--- src/rtl/mem_pkg.sv ---
// Shared opcodes, bus direction codes and FSM state type for the memory access unit.
package mem_pkg;

  localparam logic [3:0] OP_LDR = 4'b1101;
  localparam logic [3:0] OP_STR = 4'b1110;

  localparam logic RW_READ  = 1'b0;
  localparam logic RW_WRITE = 1'b1;

  typedef enum logic [1:0] {
    IDLE   = 2'd0,
    ACCESS = 2'd1,
    RESP   = 2'd2
  } state_e;

  function automatic logic is_mem_op(input logic [3:0] op);
    return (op == OP_LDR) || (op == OP_STR);
  endfunction

  // Smallest counter width able to hold the value 'limit'.
  function automatic int unsigned cnt_width(input int unsigned limit);
    int unsigned w;
    w = 1;
    while ((w < 32) && ((32'd1 << w) <= limit)) w++;
    return w;
  endfunction

endpackage

--- src/rtl/mem_access_unit_if.sv ---
// Request/response and RAM bus signals of the memory access unit.
// slave = the unit itself; master = execute stage plus RAM side.
interface mem_access_unit_if #(
  parameter int DATA_W = 32,
  parameter int ADDR_W = 16
) ();

  logic              req_valid;
  logic              req_ready;
  logic [3:0]        opcode;
  logic [31:0]       address;
  logic [DATA_W-1:0] data;
  logic [DATA_W-1:0] mem_din;
  logic              mem_ready;
  logic              bus_en;
  logic [ADDR_W-1:0] addr_bus;
  logic              rw;
  logic [DATA_W-1:0] mem_dout;
  logic              ldr_valid;
  logic              ldr_sel;
  logic [DATA_W-1:0] ldr_data;
  logic              store_done;
  logic              busy;
  logic              err;

  modport slave (
    input  req_valid, opcode, address, data, mem_din, mem_ready,
    output req_ready, bus_en, addr_bus, rw, mem_dout,
           ldr_valid, ldr_sel, ldr_data, store_done, busy, err
  );

  modport master (
    output req_valid, opcode, address, data, mem_din, mem_ready,
    input  req_ready, bus_en, addr_bus, rw, mem_dout,
           ldr_valid, ldr_sel, ldr_data, store_done, busy, err
  );

endinterface

--- src/rtl/mem_wait_counter.sv ---
// Saturating up-counter with synchronous clear/enable; eq_o flags count == LIMIT.
module mem_wait_counter
  import mem_pkg::*;
#(
  parameter int unsigned LIMIT = 0
) (
  input  logic clk,
  input  logic rst,
  input  logic clr_i,
  input  logic en_i,
  output logic eq_o
);

  localparam int unsigned CW = cnt_width(LIMIT);
  localparam logic [CW-1:0] LIM = CW'(LIMIT);

  logic [CW-1:0] cnt_q, cnt_d;

  always_comb begin
    cnt_d = cnt_q;
    if (clr_i)
      cnt_d = '0;
    else if (en_i && (cnt_q != LIM))
      cnt_d = cnt_q + 1'b1;
  end

  always_ff @(posedge clk) begin
    if (rst) cnt_q <= '0;
    else     cnt_q <= cnt_d;
  end

  assign eq_o = (cnt_q == LIM);

endmodule

--- src/rtl/mem_access_unit.sv ---
// Multi-cycle LDR/STR engine between execute stage and data RAM.
// Define MEM_TIMEOUT_EN to abort an ACCESS after TIMEOUT_CYCLES cycles with an err pulse.
module mem_access_unit
  import mem_pkg::*;
#(
  parameter int          DATA_W         = 32,
  parameter int          ADDR_W         = 16,
  parameter int unsigned WAIT_STATES    = 0,
  parameter int unsigned TIMEOUT_CYCLES = 64
) (
  input logic              clk,
  input logic              rst,
  mem_access_unit_if.slave io
);

  state_e            state_q, state_d;
  logic              bus_en_q, bus_en_d;
  logic [ADDR_W-1:0] addr_q, addr_d;
  logic              rw_q, rw_d;
  logic [DATA_W-1:0] dout_q, dout_d;
  logic              ldr_valid_q, ldr_valid_d;
  logic [DATA_W-1:0] ldr_data_q, ldr_data_d;
  logic              store_done_q, store_done_d;
  logic              err_q, err_d;

  logic accept, in_access, wait_done, complete, timeout;

  assign in_access = (state_q == ACCESS);
  assign accept    = (state_q == IDLE) && io.req_valid && is_mem_op(io.opcode);
  assign complete  = in_access && wait_done && io.mem_ready;

  mem_wait_counter #(.LIMIT(WAIT_STATES)) u_wait_cnt (
    .clk   (clk),
    .rst   (rst),
    .clr_i (accept),
    .en_i  (in_access),
    .eq_o  (wait_done)
  );

`ifdef MEM_TIMEOUT_EN
  // Counter reads k in the k-th ACCESS cycle, so matching TIMEOUT_CYCLES-1 aborts
  // after exactly TIMEOUT_CYCLES cycles in ACCESS.
  localparam int unsigned TO_LIMIT = (TIMEOUT_CYCLES > 0) ? TIMEOUT_CYCLES - 1 : 0;
  logic to_hit;

  mem_wait_counter #(.LIMIT(TO_LIMIT)) u_timeout_cnt (
    .clk   (clk),
    .rst   (rst),
    .clr_i (accept),
    .en_i  (in_access),
    .eq_o  (to_hit)
  );

  assign timeout = in_access && !complete && to_hit;
`else
  assign timeout = 1'b0;
`endif

  always_comb begin
    state_d      = state_q;
    bus_en_d     = bus_en_q;
    addr_d       = addr_q;
    rw_d         = rw_q;
    dout_d       = dout_q;
    ldr_data_d   = ldr_data_q;
    ldr_valid_d  = 1'b0;
    store_done_d = 1'b0;
    err_d        = 1'b0;
    unique case (state_q)
      IDLE: begin
        if (accept) begin
          state_d  = ACCESS;
          bus_en_d = 1'b1;
          addr_d   = io.address[ADDR_W-1:0];
          rw_d     = (io.opcode == OP_STR) ? RW_WRITE : RW_READ;
          dout_d   = (io.opcode == OP_STR) ? io.data : '0;
        end
      end
      ACCESS: begin
        if (complete || timeout) begin
          bus_en_d = 1'b0;
          addr_d   = '0;
          rw_d     = RW_READ;
          dout_d   = '0;
          state_d  = IDLE;
        end
        if (complete) begin
          if (rw_q == RW_WRITE) begin
            store_done_d = 1'b1;
          end else begin
            ldr_data_d  = io.mem_din;
            ldr_valid_d = 1'b1;
            state_d     = RESP;
          end
        end else if (timeout) begin
          err_d = 1'b1;
        end
      end
      RESP:    state_d = IDLE;
      default: state_d = IDLE;
    endcase
  end

  always_ff @(posedge clk) begin
    if (rst) begin
      state_q      <= IDLE;
      bus_en_q     <= 1'b0;
      addr_q       <= '0;
      rw_q         <= RW_READ;
      dout_q       <= '0;
      ldr_valid_q  <= 1'b0;
      ldr_data_q   <= '0;
      store_done_q <= 1'b0;
      err_q        <= 1'b0;
    end else begin
      state_q      <= state_d;
      bus_en_q     <= bus_en_d;
      addr_q       <= addr_d;
      rw_q         <= rw_d;
      dout_q       <= dout_d;
      ldr_valid_q  <= ldr_valid_d;
      ldr_data_q   <= ldr_data_d;
      store_done_q <= store_done_d;
      err_q        <= err_d;
    end
  end

  assign io.req_ready  = (state_q == IDLE);
  assign io.busy       = (state_q != IDLE);
  assign io.bus_en     = bus_en_q;
  assign io.addr_bus   = addr_q;
  assign io.rw         = rw_q;
  assign io.mem_dout   = dout_q;
  assign io.ldr_valid  = ldr_valid_q;
  assign io.ldr_sel    = ldr_valid_q;
  assign io.ldr_data   = ldr_data_q;
  assign io.store_done = store_done_q;
  assign io.err        = err_q;

endmodule

--- src/flat_wrapper.sv ---
// flat-port wrapper written by rule: the top's interface ports become plain ports
module mem_access_unit_flat import mem_pkg::*;
#(
  parameter int          DATA_W         = 32,
  parameter int          ADDR_W         = 16,
  parameter int unsigned WAIT_STATES    = 0,
  parameter int unsigned TIMEOUT_CYCLES = 64
)
  (clk, rst, io_req_valid, io_opcode, io_address, io_data, io_mem_din, io_mem_ready, io_req_ready, io_bus_en, io_addr_bus, io_rw, io_mem_dout, io_ldr_valid, io_ldr_sel, io_ldr_data, io_store_done, io_busy, io_err);
  mem_access_unit_if #(.DATA_W(DATA_W), .ADDR_W(ADDR_W)) io_i ();
  input logic clk;
  input logic rst;
  input wire logic [$bits(io_i.req_valid)-1:0] io_req_valid;
  input wire logic [$bits(io_i.opcode)-1:0] io_opcode;
  input wire logic [$bits(io_i.address)-1:0] io_address;
  input wire logic [$bits(io_i.data)-1:0] io_data;
  input wire logic [$bits(io_i.mem_din)-1:0] io_mem_din;
  input wire logic [$bits(io_i.mem_ready)-1:0] io_mem_ready;
  output wire logic [$bits(io_i.req_ready)-1:0] io_req_ready;
  output wire logic [$bits(io_i.bus_en)-1:0] io_bus_en;
  output wire logic [$bits(io_i.addr_bus)-1:0] io_addr_bus;
  output wire logic [$bits(io_i.rw)-1:0] io_rw;
  output wire logic [$bits(io_i.mem_dout)-1:0] io_mem_dout;
  output wire logic [$bits(io_i.ldr_valid)-1:0] io_ldr_valid;
  output wire logic [$bits(io_i.ldr_sel)-1:0] io_ldr_sel;
  output wire logic [$bits(io_i.ldr_data)-1:0] io_ldr_data;
  output wire logic [$bits(io_i.store_done)-1:0] io_store_done;
  output wire logic [$bits(io_i.busy)-1:0] io_busy;
  output wire logic [$bits(io_i.err)-1:0] io_err;
  assign io_i.req_valid = io_req_valid;
  assign io_i.opcode = io_opcode;
  assign io_i.address = io_address;
  assign io_i.data = io_data;
  assign io_i.mem_din = io_mem_din;
  assign io_i.mem_ready = io_mem_ready;
  assign io_req_ready = io_i.req_ready;
  assign io_bus_en = io_i.bus_en;
  assign io_addr_bus = io_i.addr_bus;
  assign io_rw = io_i.rw;
  assign io_mem_dout = io_i.mem_dout;
  assign io_ldr_valid = io_i.ldr_valid;
  assign io_ldr_sel = io_i.ldr_sel;
  assign io_ldr_data = io_i.ldr_data;
  assign io_store_done = io_i.store_done;
  assign io_busy = io_i.busy;
  assign io_err = io_i.err;
  mem_access_unit #(.DATA_W(DATA_W), .ADDR_W(ADDR_W), .WAIT_STATES(WAIT_STATES), .TIMEOUT_CYCLES(TIMEOUT_CYCLES)) u_core (.clk(clk), .rst(rst), .io(io_i));
endmodule
--- config.mk ---
export PLATFORM = ihp-sg13g2
export DESIGN_NAME = mem_access_unit_flat
export DESIGN_NICKNAME = d
export VERILOG_FILES = /design/src/rtl/mem_pkg.sv /design/src/rtl/mem_access_unit_if.sv /design/src/rtl/mem_wait_counter.sv /design/src/rtl/mem_access_unit.sv /design/src/flat_wrapper.sv
export SDC_FILE = /design/constraint.sdc
export NUM_CORES = 1
export LEC_CHECK = 0
export ABC_CLOCK_PERIOD_IN_PS = 2930
export BUFFER_PORTS_ARGS = -buffer_cell sg13g2_buf_2
export CAP_MARGIN = 20
export CORE_MARGIN = 20
export CORE_UTILIZATION = 30
export CTS_CLUSTER_SIZE = 5
export DETAILED_ROUTE_END_ITERATION = 12
export PLACE_DENSITY = 0.51
export SYNTH_ARGS = -nofsm -noshare
export SYNTH_HDL_FRONTEND = slang
export SYNTH_SLANG_ARGS = --single-unit
--- constraint.sdc ---
create_clock -name clk -period 2.93 [get_ports clk]
set_input_delay 0.586 -clock clk [delete_from_list [all_inputs] [get_ports clk]]
set_output_delay 0.586 -clock clk [all_outputs]
set_load 0.01 [all_outputs]
--- ihp-sg13g2_excerpts/config.mk ---
# From ihp-sg13g2/config.mk (excerpt)
# A value set with ?= is a default, which the design's own settings replace.
export DONT_USE_CELLS += \
sg13g2_lgcp_1 \
sg13g2_sighold \
sg13g2_slgcp_1 \
sg13g2_dfrbp_2
export MIN_ROUTING_LAYER    ?= Metal2
export MAX_ROUTING_LAYER    ?= Metal5
--- ihp-sg13g2_excerpts/tech.lef ---
# From ihp-sg13g2/lef/sg13g2_tech.lef (excerpt)
LAYER Metal2
  TYPE ROUTING ;
  DIRECTION VERTICAL ;
  PITCH 0.48 ;
  WIDTH 0.20 ;
END Metal2
LAYER Metal3
  TYPE ROUTING ;
  DIRECTION HORIZONTAL ;
  PITCH 0.42 ;
  WIDTH 0.20 ;
END Metal3
LAYER Metal4
  TYPE ROUTING ;
  DIRECTION VERTICAL ;
  PITCH 0.48 ;
  WIDTH 0.20 ;
END Metal4
LAYER Metal5
  TYPE ROUTING ;
  DIRECTION HORIZONTAL ;
  PITCH 0.42 ;
  WIDTH 0.20 ;
END Metal5
# From ihp-sg13g2/lef/sg13g2_stdcell.lef (excerpt)
SITE CoreSite
  CLASS CORE ;
  SIZE 0.48 BY 3.78 ;
END CoreSite
--- ihp-sg13g2_excerpts/setRC.tcl ---
# From ihp-sg13g2/setRC.tcl (excerpt)
# Resistance in kohm and capacitance in pF, per um of wire. Final timing uses extracted values instead.
set_layer_rc -layer Metal2 -resistance 2.53519E-03 -capacitance 1.69121E-04
set_layer_rc -layer Metal3 -resistance 1.54329E-03 -capacitance 1.82832E-04
set_layer_rc -layer Metal4 -resistance 6.31424E-04 -capacitance 1.66454E-04
set_layer_rc -layer Metal5 -resistance 6.84051E-04 -capacitance 8.57431E-05
set_wire_rc -signal -resistance 2.07259E-03 -capacitance 1.73072E-04
set_wire_rc -clock -resistance 2.48603E-03 -capacitance 1.44812E-04
--- ihp-sg13g2_excerpts/cells.lib ---
/* Parts of the Liberty data used for synthesis and timing (excerpt, values as in the source). It
   holds, for a selection of cell families, the type with the most instances after synthesis of the
   first run. It also covers part of the worst setup path after layout of the first run. Some of
   that path's arcs have their delay table, in full. Everything else is left out. */
/* ihp-sg13g2/lib/sg13g2_stdcell_typ_1p20V_25C.lib */
library (sg13g2_stdcell_typ_1p20V_25C) {
  delay_model : table_lookup;
  capacitive_load_unit (1,pf);
  leakage_power_unit : "1pW";
  time_unit : "1ns";
  voltage_unit : "1V";
  input_threshold_pct_fall : 50;
  input_threshold_pct_rise : 50;
  nom_temperature : 25;
  nom_voltage : 1.2;
  output_threshold_pct_fall : 50;
  output_threshold_pct_rise : 50;
  slew_lower_threshold_pct_fall : 20;
  slew_lower_threshold_pct_rise : 20;
  slew_upper_threshold_pct_fall : 80;
  slew_upper_threshold_pct_rise : 80;
  operating_conditions (sg13g2_stdcell_typ_1p20V_25C) {
    process : 1;
    temperature : 25;
    voltage : 1.2;
  }
  lu_table_template (TIMING_DELAY_7x7ds1) {
    variable_1 : input_net_transition;
    variable_2 : total_output_net_capacitance;
  }
  cell (sg13g2_a21oi_1) {
    area : 9.072;
    cell_leakage_power : 114.477;
    pin (Y) {
      direction : "output";
      function : "!((A1*A2)+B1)";
      max_capacitance : 0.3;
    }
    pin (A1) {
      direction : "input";
      capacitance : 0.00301392;
    }
    pin (A2) {
      direction : "input";
      capacitance : 0.00304949;
    }
    pin (B1) {
      direction : "input";
      capacitance : 0.00287829;
    }
  }
  cell (sg13g2_and4_1) {
    area : 14.5152;
    pin (X) {
      direction : "output";
      function : "(A*B*C*D)";
      max_capacitance : 0.3;
      timing () {
        related_pin : "D";
        timing_sense : positive_unate;
        timing_type : combinational;
        cell_rise (TIMING_DELAY_7x7ds1) {
          index_1 ("0.0186, 0.0966, 0.174, 0.3294, 0.6408, 1.263, 2.5074");
          index_2 ("0.001, 0.0234, 0.039, 0.0648, 0.108, 0.18, 0.3");
          values ( \
            "0.139669, 0.222515, 0.268042, 0.340424, 0.460277, 0.659686, 0.992166", \
            "0.167619, 0.250848, 0.296248, 0.368772, 0.488779, 0.688332, 1.02136", \
            "0.188147, 0.272422, 0.317811, 0.390374, 0.51056, 0.710065, 1.04319", \
            "0.219707, 0.306693, 0.352879, 0.425586, 0.545731, 0.74549, 1.07782", \
            "0.266848, 0.358678, 0.406037, 0.478739, 0.599117, 0.799065, 1.13135", \
            "0.328531, 0.433812, 0.482444, 0.556144, 0.67682, 0.876498, 1.209", \
            "0.406744, 0.535035, 0.590055, 0.667628, 0.790693, 0.991839, 1.32368" \
          );
        }
      }
    }
    pin (A) {
      direction : "input";
      capacitance : 0.00236977;
    }
    pin (B) {
      direction : "input";
      capacitance : 0.00249579;
    }
    pin (C) {
      direction : "input";
      capacitance : 0.00249119;
    }
    pin (D) {
      direction : "input";
      capacitance : 0.00249915;
    }
  }
  cell (sg13g2_buf_1) {
    area : 7.2576;
    pin (X) {
      direction : "output";
      function : "A";
      max_capacitance : 0.3;
      timing () {
        related_pin : "A";
        timing_sense : positive_unate;
        timing_type : combinational;
        cell_fall (TIMING_DELAY_7x7ds1) {
          index_1 ("0.0186, 0.0966, 0.174, 0.3294, 0.6408, 1.263, 2.5074");
          index_2 ("0.001, 0.0234, 0.039, 0.0648, 0.108, 0.18, 0.3");
          values ( \
            "0.0526983, 0.107891, 0.142774, 0.200168, 0.296146, 0.455843, 0.722237", \
            "0.0854813, 0.142136, 0.177085, 0.234525, 0.330515, 0.491617, 0.756459", \
            "0.105421, 0.163464, 0.198522, 0.256115, 0.352066, 0.511884, 0.778005", \
            "0.132725, 0.194589, 0.229552, 0.287209, 0.383192, 0.54323, 0.809102", \
            "0.16867, 0.237272, 0.27227, 0.32979, 0.425438, 0.585066, 0.851331", \
            "0.212305, 0.292907, 0.329177, 0.387075, 0.482603, 0.641712, 0.908017", \
            "0.262584, 0.362418, 0.402889, 0.463657, 0.559591, 0.719389, 0.985341" \
          );
        }
      }
    }
    pin (A) {
      direction : "input";
      capacitance : 0.00226339;
    }
  }
  cell (sg13g2_buf_2) {
    area : 9.072;
    cell_leakage_power : 181.545;
    pin (X) {
      direction : "output";
      function : "A";
      max_capacitance : 0.6;
    }
    pin (A) {
      direction : "input";
      capacitance : 0.00261926;
    }
  }
  cell (sg13g2_dfrbpq_1) {
    area : 48.9888;
    cell_leakage_power : 510.516;
    pin (Q) {
      direction : "output";
      function : "IQ";
      max_capacitance : 0.3;
    }
    pin (CLK) {
      direction : "input";
      capacitance : 0.00276968;
    }
    pin (D) {
      direction : "input";
      capacitance : 0.00141962;
    }
    pin (RESET_B) {
      direction : "input";
      capacitance : 0.00508666;
    }
    ff (IQ,IQN) {
      clear : "RESET_B'";
      clocked_on : "CLK";
      next_state : "D";
    }
  }
  cell (sg13g2_nand2_1) {
    area : 7.2576;
    cell_leakage_power : 81.2456;
    pin (Y) {
      direction : "output";
      function : "!(A*B)";
      max_capacitance : 0.3;
    }
    pin (A) {
      direction : "input";
      capacitance : 0.00288593;
    }
    pin (B) {
      direction : "input";
      capacitance : 0.00297812;
    }
  }
  cell (sg13g2_o21ai_1) {
    area : 9.072;
    cell_leakage_power : 126.64;
    pin (Y) {
      direction : "output";
      function : "!((A1+A2)*B1)";
      max_capacitance : 0.3;
    }
    pin (A1) {
      direction : "input";
      capacitance : 0.00337155;
    }
    pin (A2) {
      direction : "input";
      capacitance : 0.0033406;
    }
    pin (B1) {
      direction : "input";
      capacitance : 0.00320963;
    }
  }
}
# Use of the excerpt's cells after synthesis of the first run
# synth_cells_by_type
lib_cell	count	total_area_um2
dfrbpq_1	87	4262.0
nand2_1	64	464.5
o21ai_1	49	444.5
a21oi_1	34	308.4
buf_2	16	145.2
buf_1	15	108.9
and4_1	1	14.5
types not in the excerpt (16)	126	1166.7
total	392	6914.7

# Cell delays on the worst setup path of the routed design of the first run
# Loads are pin plus wire capacitance. Wire resistance can move a delay away from a plain table lookup.
# layout_launch
kind	input to register
input_arrival_ns	0.5860
# layout_arcs
lib_cell	arc	edges	input_wire_delay_ns	in_slew_ns	load_cap_pF	arc_delay_ns	out_arrival_ns
buf_2	A -> X	fall -> fall	0.0000	0.0001	0.0314	0.0926	0.6786
buf_1	A -> X	fall -> fall	0.0009	0.0597	0.0338	0.1487	0.8283
nor2_1	B -> Y	fall -> rise	0.0006	0.1104	0.0036	0.0777	0.9066
and4_1	D -> X	rise -> rise	0.0000	0.0639	0.0373	0.2792	1.1858
buf_1	A -> X	rise -> rise	0.0003	0.1664	0.0337	0.1972	1.3833
buf_1	A -> X	rise -> rise	0.0004	0.1435	0.0360	0.1974	1.5811
nand2_1	B -> Y	rise -> fall	0.0004	0.1527	0.0038	0.0847	1.6662
o21ai_1	A2 -> Y	fall -> rise	0.0000	0.0485	0.0059	0.1046	1.7709
# layout_path_end
arrival_ns	1.7709
required_ns	3.0858
path_slack_ns	1.3149

==> results_tabular.tex, run 1 <==
\begin{tabular}{lr}
\hline
Metric & Value \\
\hline
\multicolumn{2}{l}{\textbf{Status}} \\
\quad Run status & finished with violations \\
\quad Failing checks & max-fanout violations \\
\multicolumn{2}{l}{\textbf{Flow run}} \\
\quad Max capacitance violation total & 0 \\
\multicolumn{2}{l}{\textbf{Global route}} \\
\quad First-pass GRT wire length & 24.7 mm \\
\quad Overflow left after global routing & 0 \\
\quad Total Routing Usage GR & just over 6\% \\
\quad Grt Metal2 use & between 10\% and 20\% \\
\quad Metal3 usage & a little under a tenth \\
\quad Antenna violations before repair & 0 \\
\quad Global-route Metal4 utilization & 0\% \\
\quad Vias in the first global route & roughly 3.6k \\
\quad Most utilized layer in the global route result & Metal2 \\
\quad Largest net degree at the start of global routing & 17 \\
\multicolumn{2}{l}{\textbf{Clocking}} \\
\quad CTS tree & built \\
\quad Depth of the CTS H-tree & 4 \\
\quad Number of buffers added to fix hold violations after cts & 0 \\
\quad CTS max path bufs & 2 \\
\quad Number of gates resized after CTS & 0 \\
\quad Number of buffers created by CTS & 17 \\
\quad Clock network latency to the later pin of the worst-skew pair & $\sim$0.30 ns \\
\quad Buffers inserted during post-CTS setup optimization & 0 \\
\quad Root Buffer & sg13g2\_buf\_8 \\
\quad Clock-pin slew reported for the worst setup and hold paths after clock tree synthesis & approximately 0.030 ns \\
\quad Clock sink total & between 80 and 90 \\
\multicolumn{2}{l}{\textbf{Hold path}} \\
\quad Source of the worst hold timing path & u\_core.io.addr\_bus[12] \\
\quad Hold Path Class & register to register \\
\quad Hold Crit Depth & 2 \\
\multicolumn{2}{l}{\textbf{Final layout}} \\
\quad Fillcell total & between 1k and 1.5k \\
\quad Syn-to-layout area delta & 43.3\% \\
\quad Number of antenna diodes & 0 \\
\quad Fraction of layout instances using a drive strength above 1 & about 28\% \\
\quad Post-Layout Inst Area & roughly 9900 µm² \\
\quad Number of nets at the end of the flow & 783 \\
\quad Fin util & 44.4\% \\
\multicolumn{2}{l}{\textbf{Route}} \\
\quad Routed via count & 3,277 \\
\quad Post-route DRC & 0 \\
\quad Antenna-violating nets left & 0 \\
\quad DR iter-0 viols & 104 \\
\quad Average wire per cell in the routed design & about 24 µm \\
\quad Total routed wirelength & 16.7 mm \\
\quad Avg Vias per Cell & 4.78 \\
\quad Number of detailed-route iterations in the first pass & 4 \\
\multicolumn{2}{l}{\textbf{Setup path}} \\
\quad R2r worst-path depth & 7 \\
\quad Critical Path End Type & register \\
\quad Worst path arrival time & 1.77 ns \\
\quad Worst reg2reg path startpoint & u\_core.state\_q[1] \\
\quad WP data required & between 3 and 4 ns \\
\quad Beginning of the critical path & rst \\
\quad Kind of start point of the critical path & input port \\
\quad Maximum fanout encountered on the critical timing path & 8 \\
\quad Type of the setup path with the least slack & input port to register \\
\multicolumn{2}{l}{\textbf{Power and ir drop}} \\
\quad Total leakage power & about 0.8 µW \\
\quad IR drop worst, VDD & between 2000 and 2500 µV \\
\quad Ratio of total power to cell area & approximately 300 nW/µm² \\
\multicolumn{2}{l}{\textbf{Place}} \\
\quad Gp weighted congestion & about 0.56 \\
\quad Area after detailed placement & roughly 9100 µm² \\
\quad Post-placement setup slack & approximately 0.96 ns \\
\quad Final HPWL DP & between 10 and 15 mm \\
\quad Port bufs & 174 \\
\multicolumn{2}{l}{\textbf{Timing}} \\
\quad Final total negative setup slack & 0 ns \\
\quad Worst slew margin relative to its limit & between 80\% and 90\% \\
\quad Fin Clk Skew & around 0.0032 ns \\
\quad Max-fanout violation count & 1 \\
\quad Final hold vios & 0 \\
\quad Final cycle utilization of the critical path & a little under three fifths \\
\quad Worst Tran Pin Value & $\sim$0.27 ns \\
\quad Final number of setup-violating endpoints & 0 \\
\quad Worst Slack Setup Final & about 1.3 ns \\
\quad Upper clock frequency limit & 619 MHz \\
\quad Pins over their slew limit & 0 \\
\quad RSZ-0062 raised after global routing & no \\
\quad Post-layout min period & approximately 1.6 ns \\
\multicolumn{2}{l}{\textbf{Synth}} \\
\quad Top area cells in the synthesized netlist & sg13g2\_dfrbpq\_1, sg13g2\_nand2\_1, sg13g2\_nand2b\_1 \\
\quad Most used standard cell by instance count after synthesis & sg13g2\_dfrbpq\_1 \\
\quad Largest area contributor in the synthesized netlist & sg13g2\_dfrbpq\_1 \\
\quad Warning count from the yosys run & 1 \\
\quad Number of distinct standard cells referenced by the synthesized netlist & 23 \\
\quad Average footprint of a synthesized cell & about 18 µm² \\
\quad Sequential cell area fraction in the yosys report & 61.6\% \\
\quad Prevailing post-synth register cell & sg13g2\_dfrbpq\_1 \\
\quad Most instantiated cells after synthesis & sg13g2\_dfrbpq\_1, sg13g2\_nand2\_1, sg13g2\_nand2b\_1 \\
\quad Synth Instances & slightly below 400 \\
\quad Synthesized flop and latch total & 87 \\
\quad Synth Cell Area & 6910 µm² \\
\quad Portion of synthesized cell area occupied by the leading cell type & 61.6\% \\
\multicolumn{2}{l}{\textbf{Floorplan}} \\
\quad Effective utilization at floorplan & a little under a third \\
\quad Die footprint & roughly 37,000 µm² \\
\quad Core area & between 20,000 and 25,000 µm² \\
\quad Cell row count & 39 \\
\quad Number of top-level design ports & around 190 \\
\quad Die outline width & $\sim$190 µm \\
\quad Vertical die dimension & between 150 and 200 µm \\
\quad Number of tap cells inserted & 0 \\
\hline
\end{tabular}
-- worst paths after layout --
check                           end  slack, ns
max reg2reg  u_core.io.ldr_data[24]       1.47
min reg2reg  u_core.io.addr_bus[12]       0.28
min          u_core.io.addr_bus[12]       0.28
max           u_core.io.mem_dout[3]       1.31
-- where the power goes --
group | internal (µW) | switching [µW]
logic | 57.7 | 67.9
registers | 1630 | 4.48
clock network | 826 | 376
total | 2510 | 448
-- area by class of cell --
class | count | area [µm²] | area share [%]
Sequential cell | 87 | 4260 | 43.0
Multi-Input combinational cell | 263 | 2290 | 23.1
Timing Repair Buffer | 217 | 1890 | 19.1
Clock buffer | 17 | 749 | 7.56
Tie cell | 88 | 639 | 6.45
Clock inverter | 9 | 49.0 | 0.495
Inverter | 5 | 27.2 | 0.275
-- registers in the layout, indices dropped and copies added (netlist names) --
signal and flops:
u_core.io.ldr_data 32, u_core.state_q 2, u_core.io.bus_en 1, u_core.io.ldr_sel 1
u_core.io.addr_bus 16, u_core.io.mem_dout 32, u_core.io.store_done 1, u_core.io.rw 1
u_core.u_wait_cnt.cnt_q 1
-- critical path: stages --
cell            delay [ns]
sg13g2_buf_2          0.09
sg13g2_buf_1          0.15
sg13g2_nor2_1         0.08
sg13g2_and4_1         0.28
sg13g2_buf_1          0.20
sg13g2_buf_1          0.20
sg13g2_nand2_1        0.08
sg13g2_o21ai_1        0.10
-- layout by cell type (no fill, tap or decap), drive strengths merged, types with 2 or more instances in the layout --
master	synthesis	final
a21oi	34	34
and2	3	3
buf	35	234
dfrbpq	87	87
inv	5	14
nand2	64	64
nand2b	51	51
nand3	50	50
nor2b	4	4
nor3	2	2
o21ai	49	49
tiehi	1	87
-- layer usage --
metal | vias to the layer above | wire, µm
Metal1 | 1866 | -
Metal2 | 1401 | 9460
Metal3 | 10 | 7130
Metal4 | 0 | 62
Metal5 | - | 0
-- per-stage QoR --
| step | hold slack, ns | power [µW] | std cells |
|---|---|---|---|
| 4_1_cts | 0.286 | 2990 | 686 |
| 3_5_place_dp | 0.276 | 1770 | 660 |
| 6_report | 0.284 | 2960 | 686 |
| 5_1_grt | 0.302 | 3060 | 686 |
| 3_3_place_gp | 0.273 | 1770 | 660 |
| 2_1_floorplan | 0.262 | 1710 | 478 |
-- logic make-up after synthesis --
logic type / after synthesis / share of synthesized area (%)
AO/OA/AOI/OAI: 83 / 10.9
buffers and inverters: 40 / 5.04
AND/OR/NAND/NOR: 179 / 22.0
flip-flops: 87 / 61.6
other: 2 / 0.210
XOR/XNOR: 1 / 0.210
Note: power is estimated with default switching activity, not from simulation.
==> run 2: changes to the inputs <==
- ABC_AREA: unset -> 1
- ABC_CLOCK_PERIOD_IN_PS: 2930 -> 1600
- PLACE_DENSITY: 0.51 -> 0.5
- clock period: 2.93 -> 1.6 ns (I/O delays scaled with it)
==> run 2 against run 1 <==
  * Die area increased by 8.0%
  * The flow still finishes with violations (max-fanout violations)
  * Sequential share of layout area decreased by 3.5 points
  * Non-clock buffer count increased by 16
  * Critical path type is now register to register
  * Via count increased by 18%
  * Final cell count increased by 18%
  * Clock skew increased by 0.017 ns
  * Sequential power increased by 90%
  * Synthesized area increased by 10%
  * Critical path depth decreased by 2
  * Flip-flop and latch count unchanged
  * Global-route usage increased by 0.45 points
==> results_tabular.tex, run 2 <==
\begin{tabular}{lr}
\hline
Metric & Value \\
\hline
\multicolumn{2}{l}{\textbf{Status}} \\
\quad Run status & finished with violations \\
\quad Failing checks & max-fanout violations \\
\multicolumn{2}{l}{\textbf{Hold path}} \\
\quad Hold Path Class & input port to register \\
\multicolumn{2}{l}{\textbf{Floorplan}} \\
\quad Die outline width & 199 µm (+3.9\%) \\
\quad Effective utilization at floorplan & 30.9\% (-0.095 points) \\
\quad Die footprint & 39,700 µm² (+8.0\%) \\
\quad Vertical die dimension & 199 µm (+3.9\%) \\
\quad Cell row count & 41 (+5.1\%) \\
\quad Number of top-level design ports & 192 (unchanged) \\
\quad Core area & 24,600 µm² (+10\%) \\
\quad Number of tap cells inserted & 0 (unchanged) \\
\multicolumn{2}{l}{\textbf{Clocking}} \\
\quad Clock network latency to the later pin of the worst-skew pair & 0.31 ns (about the same) \\
\quad Buffers inserted during post-CTS setup optimization & 0 (unchanged) \\
\quad Clock sink total & 87 (unchanged) \\
\quad Number of gates resized after CTS & 0 (unchanged) \\
\quad Clock-pin slew reported for the worst setup and hold paths after clock tree synthesis & 0.03 ns (about the same) \\
\quad Number of buffers created by CTS & 17 (unchanged) \\
\quad Root Buffer & sg13g2\_buf\_8 \\
\quad CTS max path bufs & 2 (unchanged) \\
\quad CTS tree & built \\
\quad Number of buffers added to fix hold violations after cts & 0 (unchanged) \\
\quad Depth of the CTS H-tree & 4 (unchanged) \\
\multicolumn{2}{l}{\textbf{Route}} \\
\quad Number of detailed-route iterations in the first pass & 4 (unchanged) \\
\quad Antenna-violating nets left & 0 (unchanged) \\
\quad Total routed wirelength & 19.2 mm (+15\%) \\
\quad Post-route DRC & 0 (unchanged) \\
\quad Total routed wire length on the Metal2 layer & 9.87 mm (+4.3\%) \\
\quad Average wire per cell in the routed design & 23.8 µm (-1.9\%) \\
\quad Total Metal4 wirelength after detailed routing & 41 µm (-34\%) \\
\quad DR iter-0 viols & 101 (-2.9\%) \\
\quad Avg Vias per Cell & 4.80 (+0.54\%) \\
\quad Sum of Metal3 wire segment lengths after detailed routing & 9.24 mm (+30\%) \\
\quad Routed via count & 3,876 (+18\%) \\
\multicolumn{2}{l}{\textbf{Power and ir drop}} \\
\quad Post-layout total power & 5750 µW (+94\%) \\
\quad Total leakage power & 0.915 µW (+11\%) \\
\quad IR drop worst, VDD & 9400 µV (+320\%) \\
\quad Ratio of total power to cell area & 534 nW/µm² (+79\%) \\
\multicolumn{2}{l}{\textbf{Global route}} \\
\quad Grt Metal2 use & 15.2\% (-0.48 points) \\
\quad Vias in the first global route & 4,252 (+19\%) \\
\quad Antenna violations before repair & 0 (unchanged) \\
\quad Total Routing Usage GR & 6.57\% (+0.45 points) \\
\quad Largest net degree at the start of global routing & 17 (unchanged) \\
\quad First-pass GRT wire length & 29.0 mm (+17\%) \\
\quad Most utilized layer in the global route result & Metal2 \\
\quad Overflow left after global routing & 0 (unchanged) \\
\quad Metal3 usage & 11.5\% (+1.9 points) \\
\quad Global-route Metal4 utilization & 0\% (unchanged) \\
\multicolumn{2}{l}{\textbf{Synth}} \\
\quad Fraction of synthesized area in multiplexers & 0\% (unchanged) \\
\quad Warning count from the yosys run & 1 (unchanged) \\
\quad Most used standard cell by instance count after synthesis & sg13g2\_dfrbpq\_1 \\
\quad Sequential cell area fraction in the yosys report & 56.0\% (-5.7 points) \\
\quad XOR/XNOR share of the synthesized area & 0.191\% (-0.019 points) \\
\quad Average footprint of a synthesized cell & 15.2 µm² (-14\%) \\
\quad Synth Instances & 501 (+28\%) \\
\quad Main combinational cell family by area after synthesis & simple AND/OR/NAND/NOR gates \\
\quad Complex-gate fraction of the synthesized area & 2.14\% (-8.7 points) \\
\quad Simple-gate share of the synthesized area & 33.7\% (+12 points) \\
\quad Most instantiated cells after synthesis & sg13g2\_dfrbpq\_1, sg13g2\_nand2\_1, sg13g2\_nand3\_1 \\
\quad Synth Cell Area & 7620 µm² (+10\%) \\
\quad Largest area contributor in the synthesized netlist & sg13g2\_dfrbpq\_1 \\
\quad Number of distinct standard cells referenced by the synthesized netlist & 22 (-4.3\%) \\
\quad Portion of synthesized cell area occupied by the leading cell type & 56.0\% (-5.7 points) \\
\quad Prevailing post-synth register cell & sg13g2\_dfrbpq\_1 \\
\quad Top area cells in the synthesized netlist & sg13g2\_dfrbpq\_1, sg13g2\_nand3\_1, sg13g2\_nand2\_1 \\
\quad Synthesized flop and latch total & 87 (unchanged) \\
\multicolumn{2}{l}{\textbf{Final layout}} \\
\quad Number of nets at the end of the flow & 904 (+15\%) \\
\quad Syn-to-layout area delta & 41.5\% \\
\quad Fraction of layout instances using a drive strength above 1 & 26.4\% (-1.6 points) \\
\quad Most frequent standard cell in the layout excluding fill and tap cells & sg13g2\_buf\_2 \\
\quad Final cell count without fillers & 807 (+18\%) \\
\quad Number of antenna diodes & 0 (unchanged) \\
\quad Leading cell types in the layout, fill and taps excluded & sg13g2\_buf\_2, sg13g2\_dfrbpq\_1, sg13g2\_tiehi \\
\multicolumn{2}{l}{\textbf{Flow run}} \\
\quad Max capacitance violation total & 0 (unchanged) \\
\multicolumn{2}{l}{\textbf{Timing}} \\
\quad Final number of setup-violating endpoints & 0 (unchanged) \\
\quad Fin Clk Skew & 0.0202 ns (+0.0169 ns) \\
\quad Final hold vios & 0 (unchanged) \\
\quad Final total negative setup slack & 0 ns (unchanged) \\
\quad Pins over their slew limit & 0 (unchanged) \\
\quad Max-fanout violation count & 1 (unchanged) \\
\quad Final cycle utilization of the critical path & 81.8\% \\
\quad RSZ-0062 raised after global routing & no \\
\quad Worst Slack Setup Final & 0.291 ns (-1.02 ns) \\
\quad Worst Tran Pin Value & 0.204 ns (-0.0672 ns) \\
\quad Upper clock frequency limit & approximately 760 MHz \\
\quad Worst slew margin relative to its limit & 91.9\% (+2.7 points) \\
\quad Post-layout min period & around 1.3 ns \\
\multicolumn{2}{l}{\textbf{Setup path}} \\
\quad WP buf/inv & 2 (-2) \\
\quad WP data required & 1.77 ns (-1.32 ns) \\
\quad Critical-path top delay cell & sg13g2\_nand3\_1 \\
\quad Critical Path End Type & register \\
\quad Worst path arrival time & 1.48 ns (-0.29 ns) \\
\quad Kind of start point of the critical path & register \\
\quad Kind of cell with the highest combined delay on the critical path & simple AND/OR/NAND/NOR gates \\
\quad Series of cell instances along the critical path & nor2\_1, nand3\_1, nand2\_2, buf\_8, buf\_1, o21ai\_1 \\
\quad Maximum fanout encountered on the critical timing path & 8 (unchanged) \\
\quad Biggest cell delay along the critical path & 0.24 ns (-0.04 ns) \\
\quad Type of the setup path with the least slack & register to register \\
\multicolumn{2}{l}{\textbf{Place}} \\
\quad Total placed cells including tap cells & 781 (+18\%) \\
\quad Post-placement setup slack & 0.0622 ns (-0.900 ns) \\
\quad Port bufs & 174 (unchanged) \\
\quad Final HPWL DP & 15.8 mm (+15\%) \\
\quad Gp weighted congestion & 0.549 (-1.0\%) \\
\hline
\end{tabular}
-- run 2: cell families (layout without fill, tap and decap cells) --
kind of cell	Yosys count	count (layout)
compound gates	18	18
xor+xnor	1	1
buf+inv	82	302
flops	87	87
other cells	2	88
simple gates	311	311
-- run 2: worst min-delay path, delay by kind of cell --
family / cells / cell delay, ns
buf+inv: 1 / 0.06
compound gates: 1 / 0.04
simple gates: 1 / 0.04
-- run 2: worst paths after layout --
check | from | to | slack [ns] | depth (start not counted)
max | u_core.state_q[1] | u_core.io.addr_bus[13] | 0.29 | 6
min | io_address[10] | u_core.io.addr_bus[10] | 0.19 | 3
max reg2reg | u_core.state_q[1] | u_core.io.addr_bus[13] | 0.29 | 6
min reg2reg | u_core.state_q[1] | u_core.state_q[0] | 0.28 | 1
-- run 2: through the flow --
step	util, %	hold WS, ns	area, µm²
after floorplan	-	0.246	8240
after global placement	40.5	0.277	9980
after detailed placement	40.5	0.265	9980
after CTS	43.8	0.171	10800
after global routing	43.8	0.126	10800
final	43.8	0.195	10800
-- run 2: where the power goes --
part	switching [µW]	internal [µW]
combinational	234	199
sequential	31.1	3070
clock	704	1520
-- run 2: area by class of cell --
cell class	count	area, µm²
Inverter	43	240
Clock buffer	17	749
Clock inverter	9	49.0
Tie cell	88	639
Sequential cell	87	4260
Fill cell	1573	13800
Timing Repair Buffer	233	2090
Multi-Input combinational cell	330	2740
-- run 2: metal layers --
layer / part of all wire (%) / vias up
Metal3: 48 / 19
Metal4: 0.21 / 2
Metal5: 0.32 / -
Metal1: - / 2173
Metal2: 51 / 1682
==> run 3: changes to the inputs <==
- ABC_CLOCK_PERIOD_IN_PS: 1600 -> 1300
- clock period: 1.6 -> 1.3 ns (I/O delays scaled with it)
==> run 3 against run 2 <==
  * The run still ends with max-fanout violations unresolved
  * Fmax up 11%
  * Final cell count rose by 0.87%
  * Flip-flop and latch count is the same
  * Non-clock buffer count rose by 7
  * Global-route usage is 0.069 points lower
  * Via count increased by 1.1%
  * Clock-buffer cell count unchanged
  * Clock skew is 0.017 ns lower
  * Combinational power is 25% higher
  * First-iteration DRC count grew 27%
==> results_tabular.tex, run 3 (synthesized netlist as in run 2, its figures left out) <==
\begin{tabular}{lr}
\hline
Metric & Value \\
\hline
\multicolumn{2}{l}{\textbf{Setup path}} \\
\quad WP data required & 1.49 ns (-0.28 ns) \\
\quad Worst path arrival time & 1.37 ns (-0.11 ns) \\
\quad Reg-to-reg slack, setup & 0.12 ns (-0.17 ns) \\
\quad Kind of start point of the critical path & register \\
\quad Type of the setup path with the least slack & register to register \\
\quad Maximum fanout encountered on the critical timing path & 8 (unchanged) \\
\quad Critical Path End Type & register \\
\multicolumn{2}{l}{\textbf{Global route}} \\
\quad Global-route Metal4 utilization & 0\% (unchanged) \\
\quad Largest net degree at the start of global routing & 17 (unchanged) \\
\quad Metal3 usage & 11.3\% (-0.22 points) \\
\quad Most utilized layer in the global route result & Metal2 \\
\quad First-pass GRT wire length & 28.6 mm (-1.3\%) \\
\quad Overflow left after global routing & 0 (unchanged) \\
\quad Vias in the first global route & 4,258 (+0.14\%) \\
\quad Antenna violations before repair & 0 (unchanged) \\
\quad Grt Metal2 use & 15.1\% (-0.034 points) \\
\quad Total Routing Usage GR & 6.50\% (-0.069 points) \\
\multicolumn{2}{l}{\textbf{Timing}} \\
\quad Worst Tran Pin Value & 0.201 ns (-0.00282 ns) \\
\quad Post-layout min period & 1.18 ns (-0.127 ns) \\
\quad Worst Slack Setup Final & 0.117 ns (-0.173 ns) \\
\quad RSZ-0062 raised after global routing & yes \\
\quad Upper clock frequency limit & 846 MHz (+11\%) \\
\quad Fin Clk Skew & 0.00270 ns (-0.0175 ns) \\
\quad Final cycle utilization of the critical path & 91.0\% (+9.1 points) \\
\quad Max-fanout violation count & 1 (unchanged) \\
\quad Final hold vios & 0 (unchanged) \\
\quad Final number of setup-violating endpoints & 0 (unchanged) \\
\quad Worst slew margin relative to its limit & 92.0\% (+0.11 points) \\
\quad Pins over their slew limit & 0 (unchanged) \\
\multicolumn{2}{l}{\textbf{Route}} \\
\quad Avg Vias per Cell & 4.81 (+0.24\%) \\
\quad Number of detailed-route iterations in the first pass & 4 (unchanged) \\
\quad Routed via count & 3,919 (+1.1\%) \\
\quad Antenna-violating nets left & 0 (unchanged) \\
\quad Average wire per cell in the routed design & 23.5 µm (-1.3\%) \\
\quad Post-route DRC & 0 (unchanged) \\
\quad Total routed wirelength & 19.1 mm (-0.42\%) \\
\quad DR iter-0 viols & 128 (+27\%) \\
\multicolumn{2}{l}{\textbf{Floorplan}} \\
\quad Effective utilization at floorplan & 30.9\% (unchanged) \\
\quad Number of tap cells inserted & 0 (unchanged) \\
\quad Vertical die dimension & 199 µm (unchanged) \\
\quad Core area & 24,600 µm² (unchanged) \\
\quad Number of top-level design ports & 192 (unchanged) \\
\quad Die outline width & 199 µm (unchanged) \\
\quad Die footprint & 39,700 µm² (unchanged) \\
\quad Cell row count & 41 (unchanged) \\
\multicolumn{2}{l}{\textbf{Place}} \\
\quad Port bufs & 174 (unchanged) \\
\quad Post-placement setup slack & -0.0515 ns (-0.114 ns) \\
\quad Final HPWL DP & 15.7 mm (-1.0\%) \\
\quad Gp weighted congestion & 0.547 (-0.44\%) \\
\multicolumn{2}{l}{\textbf{Power and ir drop}} \\
\quad Net Switching & 1200 µW (+24\%) \\
\quad Internal power component & 5890 µW (+23\%) \\
\quad Ratio of total power to cell area & 653 nW/µm² (+22\%) \\
\quad Total leakage power & 0.909 µW (-0.68\%) \\
\quad Post-layout total power & 7090 µW (+23\%) \\
\quad Share of power burned in combinational logic & 7.7\% (+0.2 points) \\
\quad Share of total power in the clock network & 38.6\% (about the same) \\
\quad Switching Share & 16.9\% (+0.081 points) \\
\quad Part of the power in registers & 53.7\% (-0.2 points) \\
\quad IR drop worst, VDD & 19,900 µV (+110\%) \\
\multicolumn{2}{l}{\textbf{Clocking}} \\
\quad Clock-pin slew reported for the worst setup and hold paths after clock tree synthesis & 0.03 ns (about the same) \\
\quad CTS tree & built \\
\quad Clock sink total & 87 (unchanged) \\
\quad Number of buffers created by CTS & 17 (unchanged) \\
\quad Clock network latency to the later pin of the worst-skew pair & 0.30 ns (about the same) \\
\quad Depth of the CTS H-tree & 4 (unchanged) \\
\quad CTS max path bufs & 2 (unchanged) \\
\quad Number of buffers added to fix hold violations after cts & 0 (unchanged) \\
\quad Root Buffer & sg13g2\_buf\_8 \\
\multicolumn{2}{l}{\textbf{Final layout}} \\
\quad Number of antenna diodes & 0 (unchanged) \\
\quad Fraction of layout instances using a drive strength above 1 & 27.4\% (+1.0 points) \\
\quad Number of nets at the end of the flow & 911 (+0.77\%) \\
\quad Syn-to-layout area delta & 42.7\% \\
\quad Most frequent standard cell in the layout excluding fill and tap cells & sg13g2\_buf\_2 \\
\quad Fillcell total & 1,595 (+1.4\%) \\
\quad Leading cell types in the layout, fill and taps excluded & sg13g2\_buf\_2, sg13g2\_dfrbpq\_1, sg13g2\_tiehi \\
\multicolumn{2}{l}{\textbf{Hold path}} \\
\quad Hold Path Class & input port to register \\
\multicolumn{2}{l}{\textbf{Status}} \\
\quad Run status & finished with violations \\
\quad Failing checks & max-fanout violations \\
\multicolumn{2}{l}{\textbf{Flow run}} \\
\quad Max capacitance violation total & 0 (unchanged) \\
\hline
\end{tabular}
==> run 3: cell count changes in the layout (fill, tap and decap cells not counted), sizes merged <==
cell	previous run	this run
buf	250	257
==> run 3: worst max-delay path, cell delays in order (launching register included) <==
cell             delay, ns
sg13g2_dfrbpq_1       0.20
sg13g2_nand2b_2       0.16
sg13g2_inv_2          0.06
sg13g2_nand3_1        0.07
sg13g2_buf_4          0.12
sg13g2_nand2_2        0.05
sg13g2_buf_4          0.11
sg13g2_buf_1          0.15
sg13g2_nand2_1        0.08
sg13g2_nor2b_1        0.08
==> run 3: layout make-up <==
class | instances | area [µm²] | area share [%]
multi-input cells | 330 | 2750 | 25.3
clock inverters | 9 | 49.0 | 0.451
repair buffers | 240 | 2180 | 20.1
tie cells | 88 | 639 | 5.88
flip-flops and latches | 87 | 4260 | 39.2
inverters | 43 | 240 | 2.20
clock buffers | 17 | 749 | 6.89
==> run 3: power by group through the flow <==
stage	clock network [µW]	registers, µW	logic [µW]
3_3_place_gp	0	3850	540
2_1_floorplan	0	3860	257
4_1_cts	2800	3810	546
3_5_place_dp	0	3850	544
5_1_grt	2900	3820	613
6_report	2740	3810	543
==> run 3: per-stage QoR <==
step	cells	setup TNS (ns)	hold WS, ns	area [µm²]	util (%)
3_3_place_gp	785	-0.265	0.279	10000	40.7
3_5_place_dp	785	-0.495	0.270	10000	40.7
6_report	814	0	0.132	10900	44.1
2_1_floorplan	587	0	0.246	8240	-
5_1_grt	814	-0.0329	0.114	10900	44.1
4_1_cts	812	0	0.116	10800	44.0
==> run 3: layer usage <==
| layer | vias up | wire length, µm |
|---|---|---|
| Metal5 | - | 0 |
| Metal4 | 0 | 139 |
| Metal3 | 22 | 9240 |
| Metal2 | 1711 | 9740 |
| Metal1 | 2186 | - |
==> run 3: worst paths after layout <==
path,depth (start not counted),startpoint,to
setup / recovery,9,u_core.state_q[1],u_core.io.mem_dout[27]
hold reg to reg,1,u_core.state_q[1],u_core.state_q[0]
setup reg to reg,9,u_core.state_q[1],u_core.io.mem_dout[27]
hold / removal,3,io_address[2],u_core.io.addr_bus[2]
==> run 3: what timing repair did <==
item	CTS	global route
endpoints found under the setup margin	8	61
gates resized for setup	1	2
pin swaps	0	1
setup buffers	1	2
